--- src/rtl/dft_pkg.sv ---
// -----------------------------------------------------------------------------
// dft_pkg
// Shared definitions for the JTAG-style test wrapper:
//   - tap_state_t : the 16 IEEE 1149.1 TAP controller states (standard codes)
//   - OP_*        : instruction opcodes (all-ones is BYPASS, undefined -> BYPASS)
//   - dr_sel_t    : which data register sits between tdi and tdo
//   - DEF_*_TAPS  : default LFSR / MISR feedback masks for the s9234_comb CUT
//   - tap_next()  : TAP next-state function
// -----------------------------------------------------------------------------
package dft_pkg;

    typedef enum logic [3:0] {
        EXIT2_DR         = 4'h0,
        EXIT1_DR         = 4'h1,
        SHIFT_DR         = 4'h2,
        PAUSE_DR         = 4'h3,
        SELECT_IR        = 4'h4,
        UPDATE_DR        = 4'h5,
        CAPTURE_DR       = 4'h6,
        SELECT_DR        = 4'h7,
        EXIT2_IR         = 4'h8,
        EXIT1_IR         = 4'h9,
        SHIFT_IR         = 4'hA,
        PAUSE_IR         = 4'hB,
        RUN_TEST_IDLE    = 4'hC,
        UPDATE_IR        = 4'hD,
        CAPTURE_IR       = 4'hE,
        TEST_LOGIC_RESET = 4'hF
    } tap_state_t;

    localparam logic [2:0] OP_INTEST  = 3'b000;
    localparam logic [2:0] OP_SAMPLE  = 3'b001;
    localparam logic [2:0] OP_RUNBIST = 3'b010;
    localparam logic [2:0] OP_READSIG = 3'b011;

    typedef enum logic [1:0] {
        DR_BYPASS,
        DR_BOUNDARY,
        DR_SIGNATURE
    } dr_sel_t;

    localparam logic [35:0] DEF_LFSR_TAPS = 36'h8_0000_0C03;
    localparam logic [38:0] DEF_MISR_TAPS = 39'h40_0000_0011;

    function automatic tap_state_t tap_next(input tap_state_t s, input logic tms);
        tap_state_t n;
        case (s)
            TEST_LOGIC_RESET: n = tms ? TEST_LOGIC_RESET : RUN_TEST_IDLE;
            RUN_TEST_IDLE:    n = tms ? SELECT_DR        : RUN_TEST_IDLE;
            SELECT_DR:        n = tms ? SELECT_IR        : CAPTURE_DR;
            CAPTURE_DR:       n = tms ? EXIT1_DR         : SHIFT_DR;
            SHIFT_DR:         n = tms ? EXIT1_DR         : SHIFT_DR;
            EXIT1_DR:         n = tms ? UPDATE_DR        : PAUSE_DR;
            PAUSE_DR:         n = tms ? EXIT2_DR         : PAUSE_DR;
            EXIT2_DR:         n = tms ? UPDATE_DR        : SHIFT_DR;
            UPDATE_DR:        n = tms ? SELECT_DR        : RUN_TEST_IDLE;
            SELECT_IR:        n = tms ? TEST_LOGIC_RESET : CAPTURE_IR;
            CAPTURE_IR:       n = tms ? EXIT1_IR         : SHIFT_IR;
            SHIFT_IR:         n = tms ? EXIT1_IR         : SHIFT_IR;
            EXIT1_IR:         n = tms ? UPDATE_IR        : PAUSE_IR;
            PAUSE_IR:         n = tms ? EXIT2_IR         : PAUSE_IR;
            EXIT2_IR:         n = tms ? UPDATE_IR        : SHIFT_IR;
            UPDATE_IR:        n = tms ? SELECT_DR        : RUN_TEST_IDLE;
            default:          n = TEST_LOGIC_RESET;
        endcase
        return n;
    endfunction

endpackage

--- src/rtl/dft_tap_fsm.sv ---
// -----------------------------------------------------------------------------
// dft_tap_fsm
// IEEE 1149.1 TAP controller. One transition per rising clk, steered by tms.
// All outputs are registered from the next state, so each strobe is high for
// exactly the cycle the controller sits in the matching state.
// Ports:
//   clk, reset (async, active-low), tms
//   tlr        : in Test-Logic-Reset
//   capture_ir, shift_ir, update_ir : in Capture-IR / Shift-IR / Update-IR
//   capture_dr, shift_dr, update_dr : in Capture-DR / Shift-DR / Update-DR
//   rti_entry  : first cycle in Run-Test/Idle after arriving from another state
// -----------------------------------------------------------------------------
module dft_tap_fsm
    import dft_pkg::*;
(
    input  logic clk,
    input  logic reset,
    input  logic tms,
    output logic tlr,
    output logic capture_ir,
    output logic shift_ir,
    output logic update_ir,
    output logic capture_dr,
    output logic shift_dr,
    output logic update_dr,
    output logic rti_entry
);

    tap_state_t state;
    tap_state_t next_state;

    assign next_state = tap_next(state, tms);

    // NOTE: sequential state uses non-blocking assignments so every register
    // samples pre-edge values regardless of statement order.
    always_ff @(posedge clk or negedge reset) begin
        if (!reset) begin
            state      <= TEST_LOGIC_RESET;
            tlr        <= 1'b1;
            capture_ir <= 1'b0;
            shift_ir   <= 1'b0;
            update_ir  <= 1'b0;
            capture_dr <= 1'b0;
            shift_dr   <= 1'b0;
            update_dr  <= 1'b0;
            rti_entry  <= 1'b0;
        end else begin
            state      <= next_state;
            tlr        <= (next_state == TEST_LOGIC_RESET);
            capture_ir <= (next_state == CAPTURE_IR);
            shift_ir   <= (next_state == SHIFT_IR);
            update_ir  <= (next_state == UPDATE_IR);
            capture_dr <= (next_state == CAPTURE_DR);
            shift_dr   <= (next_state == SHIFT_DR);
            update_dr  <= (next_state == UPDATE_DR);
            // Only an arrival starts BIST; idling in RTI must not retrigger it.
            rti_entry  <= (next_state == RUN_TEST_IDLE) && (state != RUN_TEST_IDLE);
        end
    end

endmodule

--- src/rtl/dft_bist_tap.sv ---
// -----------------------------------------------------------------------------
// dft_bist_tap
// JTAG-style test wrapper between chip pins and a combinational CUT, with an
// LFSR pattern generator / MISR compactor logic BIST engine.
// Ports:
//   clk (also TCK), reset (async, active-low)
//   tdi, tms, tdo            : test access port
//   func_in  [N_IN-1:0]      : functional inputs from pins
//   cut_in   [N_IN-1:0]      : drive to CUT inputs
//   cut_out  [N_OUT-1:0]     : CUT responses
//   func_out [N_OUT-1:0]     : functional outputs to pins
//   bist_busy / bist_done / bist_pass : BIST status (pass valid when done)
// -----------------------------------------------------------------------------
module dft_bist_tap
    import dft_pkg::*;
#(
    parameter int               N_IN        = 36,
    parameter int               N_OUT       = 39,
    parameter int               IR_W        = 3,
    parameter int               BIST_CYCLES = 1024,
    parameter logic [N_IN-1:0]  LFSR_TAPS   = N_IN'(DEF_LFSR_TAPS),
    parameter logic [N_IN-1:0]  SEED        = N_IN'(1),
    parameter logic [N_OUT-1:0] MISR_TAPS   = N_OUT'(DEF_MISR_TAPS),
    parameter logic [N_OUT-1:0] GOLDEN_SIG  = '0
) (
    input  logic             clk,
    input  logic             reset,
    input  logic             tdi,
    input  logic             tms,
    output logic             tdo,
    input  logic [N_IN-1:0]  func_in,
    output logic [N_IN-1:0]  cut_in,
    input  logic [N_OUT-1:0] cut_out,
    output logic [N_OUT-1:0] func_out,
    output logic             bist_busy,
    output logic             bist_done,
    output logic             bist_pass
);

    localparam int BSR_W = N_IN + N_OUT;
    localparam int SIG_W = N_OUT + 2;
    localparam int CNT_W = $clog2(BIST_CYCLES + 1);
    localparam logic [CNT_W-1:0] LAST_COUNT = CNT_W'(BIST_CYCLES - 1);

    // TAP strobes
    logic tlr, capture_ir, shift_ir, update_ir;
    logic capture_dr, shift_dr, update_dr, rti_entry;

    logic [IR_W-1:0]  ir;
    logic [IR_W-1:0]  ir_shift;
    logic             bypass_reg;
    logic [BSR_W-1:0] bsr_shift;
    logic [BSR_W-1:0] bsr_update;
    logic [SIG_W-1:0] sig_shift;

    logic [N_IN-1:0]  lfsr;
    logic [N_OUT-1:0] misr;
    logic [N_OUT-1:0] misr_next;
    logic [CNT_W-1:0] count;
    logic             busy, done, pass;

    logic    is_intest, is_sample, is_runbist, is_readsig;
    dr_sel_t dr_sel;

    dft_tap_fsm u_tap (
        .clk        (clk),
        .reset      (reset),
        .tms        (tms),
        .tlr        (tlr),
        .capture_ir (capture_ir),
        .shift_ir   (shift_ir),
        .update_ir  (update_ir),
        .capture_dr (capture_dr),
        .shift_dr   (shift_dr),
        .update_dr  (update_dr),
        .rti_entry  (rti_entry)
    );

    // Fibonacci LFSR: shift towards MSB, parity of tapped bits enters at LSB.
    function automatic logic [N_IN-1:0] lfsr_step(input logic [N_IN-1:0] v);
        return {v[N_IN-2:0], ^(v & LFSR_TAPS)};
    endfunction

    // MISR uses the same register structure before the response is folded in.
    function automatic logic [N_OUT-1:0] misr_step(input logic [N_OUT-1:0] v);
        return {v[N_OUT-2:0], ^(v & MISR_TAPS)};
    endfunction

    // Undefined opcodes fall through to BYPASS because none of these match.
    assign is_intest  = (ir == IR_W'(OP_INTEST));
    assign is_sample  = (ir == IR_W'(OP_SAMPLE));
    assign is_runbist = (ir == IR_W'(OP_RUNBIST));
    assign is_readsig = (ir == IR_W'(OP_READSIG));

    // NOTE: every combinational output gets a default first so no path can
    // leave it unassigned and infer a latch.
    always_comb begin
        dr_sel = DR_BYPASS;
        if (is_intest || is_sample) dr_sel = DR_BOUNDARY;
        else if (is_readsig)        dr_sel = DR_SIGNATURE;
    end

    // Instruction register
    always_ff @(posedge clk or negedge reset) begin
        if (!reset) begin
            ir       <= '1;
            ir_shift <= '0;
        end else begin
            if (tlr)            ir <= '1;
            else if (update_ir) ir <= ir_shift;

            if (capture_ir)    ir_shift <= IR_W'(2'b01);
            else if (shift_ir) ir_shift <= {tdi, ir_shift[IR_W-1:1]};
        end
    end

    // Data registers: only the register selected by the IR captures/shifts.
    always_ff @(posedge clk or negedge reset) begin
        if (!reset) begin
            bypass_reg <= 1'b0;
            bsr_shift  <= '0;
            bsr_update <= '0;
            sig_shift  <= '0;
        end else begin
            if (capture_dr) begin
                case (dr_sel)
                    DR_BOUNDARY:  bsr_shift  <= {cut_out, func_in};
                    DR_SIGNATURE: sig_shift  <= {pass, done, misr};
                    default:      bypass_reg <= 1'b0;
                endcase
            end else if (shift_dr) begin
                case (dr_sel)
                    DR_BOUNDARY:  bsr_shift  <= {tdi, bsr_shift[BSR_W-1:1]};
                    DR_SIGNATURE: sig_shift  <= {tdi, sig_shift[SIG_W-1:1]};
                    default:      bypass_reg <= tdi;
                endcase
            end

            if (update_dr && dr_sel == DR_BOUNDARY) bsr_update <= bsr_shift;
        end
    end

    always_comb begin
        tdo = 1'b0;
        if (shift_ir) begin
            tdo = ir_shift[0];
        end else if (shift_dr) begin
            case (dr_sel)
                DR_BOUNDARY:  tdo = bsr_shift[0];
                DR_SIGNATURE: tdo = sig_shift[0];
                default:      tdo = bypass_reg;
            endcase
        end
    end

    // BIST engine. The CUT is combinational, so cut_out already reflects the
    // pattern on cut_in this cycle and is folded in on the same edge.
    assign misr_next = misr_step(misr) ^ cut_out;

    always_ff @(posedge clk or negedge reset) begin
        if (!reset) begin
            lfsr  <= SEED;
            misr  <= '0;
            count <= '0;
            busy  <= 1'b0;
            done  <= 1'b0;
            pass  <= 1'b0;
        end else if (busy && tlr) begin
            // Abort: status cleared, signature left for inspection.
            busy <= 1'b0;
            done <= 1'b0;
            pass <= 1'b0;
        end else if (busy) begin
            misr  <= misr_next;
            lfsr  <= lfsr_step(lfsr);
            count <= count + CNT_W'(1);
            if (count == LAST_COUNT) begin
                busy <= 1'b0;
                done <= 1'b1;
                pass <= (misr_next == GOLDEN_SIG);
            end
        end else if (rti_entry && is_runbist) begin
            lfsr  <= SEED;
            misr  <= '0;
            count <= '0;
            busy  <= 1'b1;
            done  <= 1'b0;
            pass  <= 1'b0;
        end
    end

    // An all-zero LFSR would lock up and apply a constant pattern.
    a_lfsr_nonzero: assert property (@(posedge clk) disable iff (!reset) lfsr != '0);

    assign cut_in    = busy ? lfsr : (is_intest ? bsr_update[N_IN-1:0] : func_in);
    assign func_out  = is_intest ? bsr_update[N_IN +: N_OUT] : cut_out;
    assign bist_busy = busy;
    assign bist_done = done;
    assign bist_pass = pass;

endmodule

--- config.mk ---
export PLATFORM = asap7
export DESIGN_NAME = dft_bist_tap
export DESIGN_NICKNAME = d
export VERILOG_FILES = /design/src/rtl/dft_pkg.sv /design/src/rtl/dft_tap_fsm.sv /design/src/rtl/dft_bist_tap.sv
export SDC_FILE = /design/constraint.sdc
export NUM_CORES = 1
export LEC_CHECK = 0
export BUFFER_PORTS_ARGS = -buffer_cell BUFx2_ASAP7_75t_R
export CAP_MARGIN = 10
export CELL_PAD_IN_SITES_DETAIL_PLACEMENT = 1
export CELL_PAD_IN_SITES_GLOBAL_PLACEMENT = 2
export CORE_ASPECT_RATIO = 0.7
export CORE_UTILIZATION = 42
export CORNER = BC
export CTS_CLUSTER_DIAMETER = 8
export DETAILED_ROUTE_END_ITERATION = 16
export PLACE_DENSITY_LB_ADDON = 0.1
export SYNTH_ARGS = -nofsm -noshare
export SYNTH_HDL_FRONTEND = slang
export SYNTH_SLANG_ARGS = --single-unit
--- constraint.sdc ---
# times in ps, capacitances in fF
create_clock -name clk -period 235 [get_ports clk]
set_input_delay 11.75 -clock clk [delete_from_list [all_inputs] [get_ports clk]]
set_output_delay 11.75 -clock clk [all_outputs]
set_load 0.5 [all_outputs]
Yosys cells after proc, flatten, opt, wreduce, memory -nomap -nowiden
Index checks and enable logic that the tools add are counted.

word-level totals
  bits in registers = 299
  bits of input ports = 79
  output and inout bits = 79
  logic and storage cells = 139

operators by class
  $add $sub $neg = 1
  equal/unequal tests = 37
  multiplexer cells = 54
  bitwise gates (word level) = 2
  reduce and logical (&&, ||, !) cells = 24

operators by type and width
  cell                                              number
  two-way mux 75 bit                                4
  two-way mux 41 bit                                4
  two-way mux 36 bit                                4
  two-way mux 39 bit                                3
  == test 4 bit (second input constant)             13
  one-hot mux 4 bit (12 select lines)               1
  zero test 39 bit                                  1
  XOR reduction 39 bit                              1
  bitwise XOR 39 bit                                1
  XOR reduction 36 bit                              1
  == test 4 x 3 -> 1 bit (second input constant)    6
  two-way mux 3 bit                                 8
  two-way mux 11 bit                                2
  two-way mux 1 bit                                 18
  two-way mux 2 bit                                 8
  == test 4 x 2 -> 1 bit (second input constant)    3
  inequality test 2 bit (second input constant)     6
  adder 11 x 1 -> 11 bit (second input constant)    1
  == test 11 x 10 -> 1 bit (second input constant)  1
  AND reduction 3 bit                               3
  nonzero test 2 bit                                4
  == test 3 x 2 -> 1 bit (second input constant)    2
  OR reduction 2 bit                                3
  == test 4 x 1 -> 1 bit (second input constant)    1
  other kinds (15)                                  19

Longest topological paths before layout
Gate-level depths: netlist of run 1.

  word-level depth = 8
  mapped depth = 7

By module
A second synthesis of run 1 with hierarchy kept.

second synthesis, totals
  cell total of the unflattened synthesis = 1451
  area total of the unflattened synthesis = 228.075 µm²

modules (own cells, without submodules)
  module        instances  cells an instance  area an instance (µm²)
  dft_bist_tap  1          1394               219.706
  dft_tap_fsm   1          57                 8.369

Least setup slack after synthesis of run 1
No wires, ideal clock.

  path type = flip-flop to flip-flop
  start point = reg count[0]
  end point = reg count[8]
  library setup time = 14.6 ps
  arrival time = 204.4 ps
  required time = 220.4 ps
  setup slack = 15.9 ps
  stages on the path, launching flop included = 6
  period minus slack after synthesis = 219.1 ps
  path through = DFFASRHQNx1 OR4x2 OR5x1 OR3x2 XOR2x2 AND2x2

on the way
  word-level cells in the longest chain between the ends = 2

RTL lines
  item                    RTL line             source
  from (decl)             dft_bist_tap.sv:59   logic [CNT_W-1:0] count;
  from (signal assigned)  dft_bist_tap.sv:176  count <= count + CNT_W'(1);
  adder 11 x 1 -> 11 bit  dft_bist_tap.sv:176
  two-way mux 11 bit      dft_bist_tap.sv:173  end else if (busy) begin

Every way passes these cells.
A chain may end at the register's enable or synchronous reset.

Final worst setup path of run 1
  start point = reg ir[2]
  end point = out cut_in[13]

on the way
  word-level cells in the longest chain between the ends = 3

RTL lines
  item                              RTL line             source
  from (decl)                       dft_bist_tap.sv:49   logic [IR_W-1:0] ir;
  from (signal assigned)            dft_bist_tap.sv:110  else if (update_ir) ir <= ir_shift;
  zero test 3 bit                   dft_bist_tap.sv:90   assign is_intest = (ir == IR_W'(OP_INTEST));
  two-way mux 36 bit (2 in series)  dft_bist_tap.sv:195  assign cut_in = busy ? lfsr : (is_intest ? bsr_update[N_IN-1:0] : func_in);
  to (decl)                         dft_bist_tap.sv:32   output logic [N_IN-1:0] cut_in,

Every way passes these cells.

==> results.sh, run 1 <==
export IMPL_status="complete, but fails checks"
export IMPL_violations="negative setup slack"
export IMPL_powerDensity_nw_per_um2=28600
export IMPL_fin_tns_setup_ps=-1404
export IMPL_synth_xor_area_share_pct=3.23
export IMPL_maxCapViolCount=0
export IMPL_syn_cell_area_um2=233
export IMPL_critPathLaunchType="flop"
export IMPL_p_leak_uw=0.158
export IMPL_die_height_um=21.7
export IMPL_via_per_inst=7.18
export IMPL_synth_simple_gate_area_share_pct=18.5
export IMPL_synth_distinct_cells=28
export IMPL_tightest_slew_ps=236
export IMPL_grt_util_all_layers_pct=10.6
export IMPL_period_needed_ps=260
export IMPL_grt_pass1_wl_um=8970
export IMPL_ant_nets=0
export IMPL_cp_max_fo=9
export IMPL_routedWlPerCell_um=2.37
export IMPL_dr_total_vias=17791
export IMPL_ys_warn_count=1
export IMPL_period_share_pct=111
export IMPL_final_area_um2=297
export IMPL_fin_skew_ps=8.44
export IMPL_rsz0062_at_grt="yes"
export IMPL_wl_um=5880
export IMPL_grt_pass1_vias=16501
export IMPL_ir_worst_vdd_mv=9.52
export IMPL_max_slew_margin_pct=26.1
export IMPL_ys_ff_latch=299
export IMPL_htreeDepth=1
export IMPL_finalSetupViolations=75
export IMPL_rows=72
export IMPL_slew_violations=0
export IMPL_synth_compound_area_share_pct=24.6
export IMPL_worst_slack_ps=-25.1
export IMPL_clock_latency_ps=71
export IMPL_syn_to_final_growth_pct=27.5
export IMPL_hpwl_um=3790
export IMPL_gp_congestion=0.552
export IMPL_holdCritPathClass="in2reg"
export IMPL_cts_clk_slew_worst_paths_ps=13
export IMPL_cts_made_buffers=21
export IMPL_io_pins=158
export IMPL_cts_tree="built"
export IMPL_critPathKind="reg2out"
export IMPL_syn_inst=1556
export IMPL_core_area_um2=546
export IMPL_drt_iter0_drc=459
export IMPL_root_buffer="BUFx8"
export IMPL_die_w_um=30.2
export IMPL_required_ps=223
export IMPL_fp_dieArea_um2=655
export IMPL_crit_arrival_ps=248
export IMPL_hold_violations=0
export IMPL_seq_area_frac_synth_pct=48.6
export IMPL_synth_top_cell_by_area="DFFASRHQNx1"
export IMPL_nets=2364
export IMPL_end_kind="primary output"
export IMPL_clockBufferDepth=3
export IMPL_overflow=0
export IMPL_synth_comb_area_leader="compound AO/OA/AOI/OAI gates"
export IMPL_fmax_ghz=3.84
export IMPL_synth_top_cells_by_area="DFFASRHQNx1 (49%), NAND2x1 (8.9%), OA21x2 (6.7%), AOI21x1 (5.9%), OA211x2 (4.3%)"
export IMPL_route_detailed_drc=0
export IMPL_syn_area_per_cell_um2=0.150
export IMPL_synth_top_area_share_pct=48.6
export IMPL_grt_max_degree=63
export IMPL_dpl_cell_area_um2=263
export IMPL_port_buffers=157
export IMPL_drive_gt1_share_pct=42.1
export IMPL_drt_first_pass_iters=4
export IMPL_cts_sink_count=299
export IMPL_reg_top3="bsr_shift x75, bsr_update x75, sig_shift x41"
export IMPL_initial_core_util_pct=42.7
export IMPL_synthAdderAreaFrac_pct=0
export IMPL_diodes=0
## cells in the final DEF, fill, tap and decap left out, drive strengths merged, types with 79 or more instances in the layout
master,n
AND2,87
AO21,103
AOI21,117
BUF,551
DFFASRHQN,299
NAND2,238
OA21,154
OA211,85
OR3,79
TIEHI,299
## kinds of logic (layout without fill, tap and decap cells)
group | count (synthesis) | after routing
compound gates | 537 | 537
simple gates | 485 | 486
flops | 299 | 299
buf+inv | 187 | 630
xor+xnor | 47 | 47
other cells | 1 | 299
## cell type report
type                       count  area [µm²]
clock buffer                  25        7.06
clock inverter                11        2.35
fill                        3832         249
inverter                      68        3.03
multi-input combinational   1070         109
sequential                   299         113
tap                          181        5.28
tie                          299        13.1
timing repair buffer         526        43.9
## power by group
group          internal (µW)  switching, µW  leakage, µW  total (µW)
Sequential              2620            763       0.0323        3380
Combinational           1990           1430        0.118        3420
Clock                    893            810      0.00824        1700
## per-layer routing
layer  up-vias  routed length (µm)  track usage (%)  part of all wire, %
M7           -                   0                0                    0
M6           0                   0                0                    0
M5           0                 142             1.67                  2.4
M4         136                 470             1.76                  8.0
M3         851                2750             20.5                   47
M2       10387                2510             28.0                   43
M1        6417                   -                -                    -
## repair_timing
| item | CTS | global route |
|---|---|---|
| setup buffers | 11 | 9 |
| setup endpoints to repair | 77 | 75 |
| hold buffers | 266 | 2 |
| endpoints found under the hold margin | 220 | 2 |
| pin swaps | 2 | 5 |
| gates cloned | 5 | 4 |
| resized for setup | 43 | 40 |
## path summary, 6_finish.rpt
kind,start,to,slack (ps),cells after the start
min in group asynchronous,reset,sig_shift[9],8,5
max in group asynchronous,reset,u_tap.state[0],114,5
max reg2reg,ir[1],bsr_shift[45],2,8
min,cut_out[3],bsr_shift[39],4,5
min reg2reg,u_tap.capture_ir,ir_shift[0],34,1
max,ir[2],cut_in[13],-25,8
## per-stage QoR
stage               util, %  instances  hold WS, ps  power [µW]  setup slack [ps]
finish                 54.5       2479         3.87        8510             -25.1
global route           54.5       2479        0.774        8790             -34.2
CTS                    53.9       2464      0.00664        8490             -24.3
detailed placement     48.1       2146         19.0        6400              20.7
global placement       48.1       2146         16.4        6350              22.5
floorplan                 -       1854        -14.0        5850              15.9
## worst max-delay path, stage by stage (launching register included)
cell and delay [ps]:
DFFASRHQNx1 45, NAND2x1 19, OR2x6 28, BUFx3 17, BUFx3 12, NAND2x1 5
OA211x2 26, AOI21x1 9, BUFx2 15
## synthesized netlist by cell type (all sizes together)
library cell	number
OA211	85
AOI21	117
AND3	7
AND4	12
NAND2	238
OR2	5
NOR2	45
TIEHI	1
AO21	103
AND2	87
OR3	79
OAI22	1
AND5	5
INV	68
XOR2	42
NOR3	1
OAI21	76
XNOR2	5
OA21	154
BUF	119
OR4	3
OR5	3
DFFASRHQN	299
AO221	1
(Power assumes the default switching activity.)
==> inputs of run 2 (changes only) <==
--- a/config.mk
+++ b/config.mk
@@ -10,9 +10,9 @@
 export CELL_PAD_IN_SITES_DETAIL_PLACEMENT = 1
 export CELL_PAD_IN_SITES_GLOBAL_PLACEMENT = 2
 export CORE_ASPECT_RATIO = 0.7
+export CORE_MARGIN = 1.5
 export CORE_UTILIZATION = 42
 export CORNER = BC
-export CTS_CLUSTER_DIAMETER = 8
 export DETAILED_ROUTE_END_ITERATION = 16
 export PLACE_DENSITY_LB_ADDON = 0.1
 export SYNTH_ARGS = -nofsm -noshare
==> run 2 against run 1 <==
Setup slack better by 2.3 ps; core utilization fell by 0.88 points; clock power fell by 15%; worst hold slack worse by 1.0 ps; via count decreased by 1.4%; final cell count is 1.0% lower; the run still ends with negative setup slack unresolved; first-iteration DRC count is 22% lower; sequential power barely moved; design area fell by 1.4%; global-route usage fell by 1.0 points; fmax rose by 0.89%; total power down 2.8%.
==> results.sh, run 2 (same netlist as run 1, synthesis figures left out) <==
export IMPL_fin_skew_ps=7.15
export IMPL_slowest_stage="DFFASRHQNx1"
export IMPL_cts_sink_count=299
export IMPL_period_needed_ps=258
export IMPL_rsz0062_at_grt="yes"
export IMPL_grt_pass1_wl_um=8810
export IMPL_holdCritPathClass="in2reg"
export IMPL_status="complete, but fails checks"
export IMPL_maxCapViolCount=0
export IMPL_cp_max_fo=9
export IMPL_grt_max_degree=110
export IMPL_final_cell_mix="BUFx2 (380), DFFASRHQNx1 (299), TIEHIx1 (299), NAND2x1 (236), OA21x2 (154)"
export IMPL_hold_violations=0
export IMPL_dr_total_vias=17547
export IMPL_fmax_ghz=3.88
export IMPL_htreeDepth=1
export IMPL_initial_core_util_pct=42.6
export IMPL_fp_dieArea_um2=708
export IMPL_max_slew_margin_pct=37.3
export IMPL_crit_path_max_incr_delay_ps=47
export IMPL_wl_um=5770
export IMPL_worst_slack_ps=-22.8
export IMPL_required_ps=223
export IMPL_path_buf_inv=3
export IMPL_path_cells="NAND2x1 > BUFx3 > OR2x6 > BUFx6f > OA211x2 > AOI21x1 > BUFx2"
export IMPL_cts_clk_slew_worst_paths_ps=15
export IMPL_p_leak_uw=0.156
export IMPL_final_common_cell="BUFx2"
export IMPL_end_kind="primary output"
export IMPL_drt_first_pass_iters=4
export IMPL_clock_latency_ps=68
export IMPL_port_buffers=157
export IMPL_diodes=0
export IMPL_core_area_um2=547
export IMPL_drt_iter0_drc=360
export IMPL_ant_nets=0
export IMPL_io_pins=158
export IMPL_dpl_cell_area_um2=262
export IMPL_fin_tns_setup_ps=-1292
export IMPL_die_w_um=31.2
export IMPL_cp_top_family="buffers and inverters"
export IMPL_powerDensity_nw_per_um2=28200
export IMPL_reg_top3="bsr_shift x75, bsr_update x75, sig_shift x41"
export IMPL_violations="negative setup slack"
export IMPL_critPathKind="reg2out"
export IMPL_finish_utilization_pct=53.6
export IMPL_rows=72
export IMPL_die_height_um=22.7
export IMPL_gp_congestion=0.541
export IMPL_slew_violations=0
export IMPL_ir_worst_vdd_mv=8.89
export IMPL_overflow=0
export IMPL_grt_pass1_vias=16236
export IMPL_finalSetupViolations=74
export IMPL_routedWlPerCell_um=2.35
export IMPL_cts_tree="built"
export IMPL_cts_made_buffers=17
export IMPL_period_share_pct=110
export IMPL_clockBufferDepth=3
export IMPL_drive_gt1_share_pct=41.0
export IMPL_via_per_inst=7.15
export IMPL_final_area_um2=293
export IMPL_tightest_slew_ps=201
export IMPL_route_detailed_drc=0
export IMPL_syn_to_final_growth_pct=25.7
export IMPL_nets=2341
export IMPL_root_buffer="BUFx8"
export IMPL_critPathLaunchType="flop"
export IMPL_hpwl_um=3660
export IMPL_grt_util_all_layers_pct=9.54
export IMPL_crit_arrival_ps=246
run 2: tightest hold or removal path, delay by kind of cell:
kind	cells	cell delay (ps)
compound gates	2	32
buf+inv	3	38
run 2: final cells by class:
class	instances	area, µm²
fill	3811	254
sequential	299	113
multi-input combinational	1070	109
timing repair buffer	507	43.0
tie	299	13.1
clock buffer	24	6.15
tap	181	5.28
inverter	68	3.03
clock inverter	6	0.554
run 2: repair_timing:
action,CTS,global route
gates cloned,4,5
hold buffers,269,1
setup buffers,7,6
endpoints found under the hold margin,428,1
pin swaps,2,3
resized for setup,41,47
endpoints found under the setup margin,75,107
run 2: final timing paths:
check | startpoint | endpoint | slack, ps | cells past startpoint
max | ir[2] | cut_in[32] | -23 | 7
max in group asynchronous | reset | ir[0] | 116 | 7
max reg2reg | ir[2] | bsr_shift[51] | 6 | 9
min reg2reg | lfsr[17] | lfsr[18] | 38 | 1
min in group asynchronous | reset | bsr_shift[15] | 9 | 6
min | func_in[21] | bsr_shift[21] | 3 | 5
run 2: through the flow:
stage	total power, µW	setup slack, ps	hold slack (ps)	cells
after global routing	8560	-30.8	0.382	2454
after floorplan	5850	15.9	-14.0	1854
after global placement	6340	22.3	15.8	2132
final	8270	-22.8	2.85	2454
after CTS	8250	-19.6	0.118	2442
after detailed placement	6390	20.9	15.7	2132
run 2: power by group:
group | leakage (µW) | switching [µW] | total (µW) | internal (µW)
logic | 0.117 | 1440 | 3450 | 2010
clock network | 0.00645 | 706 | 1450 | 745
registers | 0.0323 | 747 | 3370 | 2620
total | 0.156 | 2890 | 8270 | 5380
run 2: routing by layer:
metal,up-vias,wire length (µm),GRT usage (%)
M1,6369,-,-
M2,10136,2480,25.1
M4,131,441,1.67
M6,0,0,0
M7,-,0,0
M3,911,2700,18.4
M5,0,150,1.49
==> inputs of run 3 (changes only) <==
--- a/config.mk
+++ b/config.mk
@@ -5,13 +5,14 @@
 export SDC_FILE = /design/constraint.sdc
 export NUM_CORES = 1
 export LEC_CHECK = 0
+export ABC_AREA = 1
 export BUFFER_PORTS_ARGS = -buffer_cell BUFx2_ASAP7_75t_R
 export CAP_MARGIN = 10
 export CELL_PAD_IN_SITES_DETAIL_PLACEMENT = 1
 export CELL_PAD_IN_SITES_GLOBAL_PLACEMENT = 2
 export CORE_ASPECT_RATIO = 0.7
 export CORE_MARGIN = 1.5
-export CORE_UTILIZATION = 42
+export CORE_UTILIZATION = 41
 export CORNER = BC
 export DETAILED_ROUTE_END_ITERATION = 16
 export PLACE_DENSITY_LB_ADDON = 0.1
==> run 3 against run 2 <==
The run still ends with negative setup slack unresolved; setup slack worse by 0.24 ps; via count up 1.3%; design area up 1.0%; clock skew up 0.12 ps; clock power down 6%; sequential share of layout area down 0.38 points; sequential power about the same; synthesized cell count up 8.0%; area after synthesis up 1.9%; first-iteration DRC count up 14%; critical endpoint unchanged; highest routed layer unchanged.
==> results.sh, run 3 <==
export IMPL_cts_made_buffers=17
export IMPL_routedWlPerCell_um=2.26
export IMPL_synth_top_cell_by_area="DFFASRHQNx1"
export IMPL_multiInputGateArea_um2=108
export IMPL_violations="negative setup slack"
export IMPL_gp_congestion=0.550
export IMPL_reg_top3="bsr_shift x75, bsr_update x75, sig_shift x41"
export IMPL_fmax_ghz=3.87
export IMPL_final_area_um2=296
export IMPL_nets=2460
export IMPL_yosys_most_used_dff="DFFASRHQNx1"
export IMPL_r2r_slack_ps=-3
export IMPL_max_slew_margin_pct=36.1
export IMPL_ys_warn_count=1
export IMPL_htreeDepth=1
export IMPL_grt_max_degree=60
export IMPL_period_share_pct=110
export IMPL_syn_cell_area_um2=238
export IMPL_io_pins=158
export IMPL_hold_violations=0
export IMPL_via_per_inst=6.91
export IMPL_grt_pass1_vias=16956
export IMPL_die_height_um=23.1
export IMPL_seq_area_frac_synth_pct=47.7
export IMPL_synth_top_cells_by_area="DFFASRHQNx1 (48%), AO21x1 (16%), NOR2x1 (9.5%), OAI21x1 (4.0%), INVx1 (3.3%)"
export IMPL_hp_start="cut_out[4]"
export IMPL_status="complete, but fails checks"
export IMPL_die_w_um=31.8
export IMPL_crit_arrival_ps=246
export IMPL_end_kind="primary output"
export IMPL_synth_distinct_cells=36
export IMPL_period_needed_ps=258
export IMPL_critPathKind="reg2out"
export IMPL_pre_cts_slack_ps=20.8
export IMPL_cts_clk_slew_worst_paths_ps=20
export IMPL_synth_top_area_share_pct=47.7
export IMPL_ys_ff_latch=299
export IMPL_synthArstFlopShare_pct=100
export IMPL_crit_start="ir[2]"
export IMPL_wl_um=5810
export IMPL_slew_violations=0
export IMPL_syn_inst=1681
export IMPL_required_ps=223
export IMPL_hpwl_um=3810
export IMPL_rows=74
export IMPL_synthTopCellsByCount="AO21x1 (428), DFFASRHQNx1 (299), NOR2x1 (257)"
export IMPL_drt_first_pass_iters=3
export IMPL_cts_sink_count=299
export IMPL_cp_max_fo=30
export IMPL_dr_total_vias=17782
export IMPL_drt_iter0_drc=412
export IMPL_finalSetupViolations=89
export IMPL_n_fill_cell=4058
export IMPL_overflow=0
export IMPL_diodes=0
export IMPL_syn_area_per_cell_um2=0.141
export IMPL_powerDensity_nw_per_um2=29200
export IMPL_route_detailed_drc=0
export IMPL_critPathLaunchType="flop"
export IMPL_fin_tns_setup_ps=-1370
export IMPL_maxCapViolCount=0
export IMPL_rsz0062_at_grt="yes"
export IMPL_reg2reg_from="ir[1]"
export IMPL_tightest_slew_ps=204
export IMPL_worst_slack_ps=-23.1
export IMPL_synth_most_common_cell="AO21x1"
export IMPL_grt_util_all_layers_pct=9.41
export IMPL_grt_pass1_wl_um=9040
export IMPL_dpl_cell_area_um2=264
export IMPL_clockBufferDepth=3
export IMPL_final_cell_mix="AO21x1 (428), BUFx2 (373), DFFASRHQNx1 (299), TIEHIx1 (299), NOR2x1 (255)"
export IMPL_drive_gt1_share_pct=29.1
export IMPL_core_area_um2=574
export IMPL_final_common_cell="AO21x1"
export IMPL_p_total_uw=8630
export IMPL_port_buffers=157
export IMPL_holdCritPathClass="in2reg"
export IMPL_clock_latency_ps=69
export IMPL_initial_core_util_pct=41.4
export IMPL_root_buffer="BUFx8"
export IMPL_p_leak_uw=0.144
export IMPL_ir_worst_vdd_mv=9.49
export IMPL_cts_tree="built"
export IMPL_fp_dieArea_um2=735
export IMPL_syn_to_final_growth_pct=24.6
export IMPL_ant_nets=0
export IMPL_register_area_um2=113
export IMPL_fin_skew_ps=7.27
-- run 3: cell families (layout without fill, tap and decap cells) --
kind of cell | after synthesis | count (layout) | share of synthesized area, %
simple gates | 386 | 386 | 14.9
flops | 299 | 299 | 47.7
xor+xnor | 44 | 44 | 2.97
buf+inv | 308 | 718 | 7.61
other cells | 1 | 299 | 0.0184
compound gates | 643 | 643 | 26.8
-- run 3: path summary, 6_finish.rpt --
path,to,cells after the start
min reg2reg,bist_done,1
min,misr[4],5
max reg2reg,bsr_shift[42],8
max,cut_in[32],7
min in group asynchronous,bsr_update[59],6
max in group asynchronous,lfsr[15],7
-- run 3: metrics by stage --
step | utilization, % | hold slack (ps) | std cells
after CTS | 51.3 | 0.370 | 2569
after detailed placement | 46.1 | 12.8 | 2259
after floorplan | - | -14.0 | 1979
after global placement | 46.1 | 13.1 | 2259
final | 51.6 | 2.16 | 2575
after global routing | 51.6 | 0.930 | 2575
-- run 3: final cells by class --
| cell class | count | area share, % |
|---|---|---|
| tie cells | 299 | 4.42 |
| multi-input cells | 1073 | 36.5 |
| well taps | 186 | 1.83 |
| inverters | 192 | 2.98 |
| clock buffers | 25 | 1.96 |
| clock inverters | 2 | 0.138 |
| repair buffers | 499 | 13.9 |
| flip-flops and latches | 299 | 38.3 |
-- run 3: power breakdown --
group	switching [µW]	total, µW	leakage, µW	internal, µW
combinational	1950	3900	0.105	1940
sequential	611	3370	0.0334	2760
clock	683	1360	0.00575	679
-- run 3: what timing repair did --
item / in CTS / in global routing
hold buffers: 270 / 4
setup buffers: 10 / 3
pin swaps: 20 / 39
setup endpoints to repair: 76 / 90
resized for setup: 104 / 27
hold endpoints to repair: 357 / 4
gates cloned: 3 / 0
-- run 3: critical path, cell delays in order (launching register included) --
cell	delay, ps
DFFASRHQNx1	50
NAND2x2	17
NOR2x2	19
BUFx12f	21
AO21x1	22
AO21x1	16
OA21x2	12
BUFx3	12
-- run 3: layer usage --
layer  track usage (%)  routed length (µm)  vias up
M6                   0                   0        0
M1                   -                   -     6595
M2                24.3                2540    10236
M5                1.38                 145        0
M7                   0                   0        -
M4                1.66                 404      147
M3                18.6                2730      804
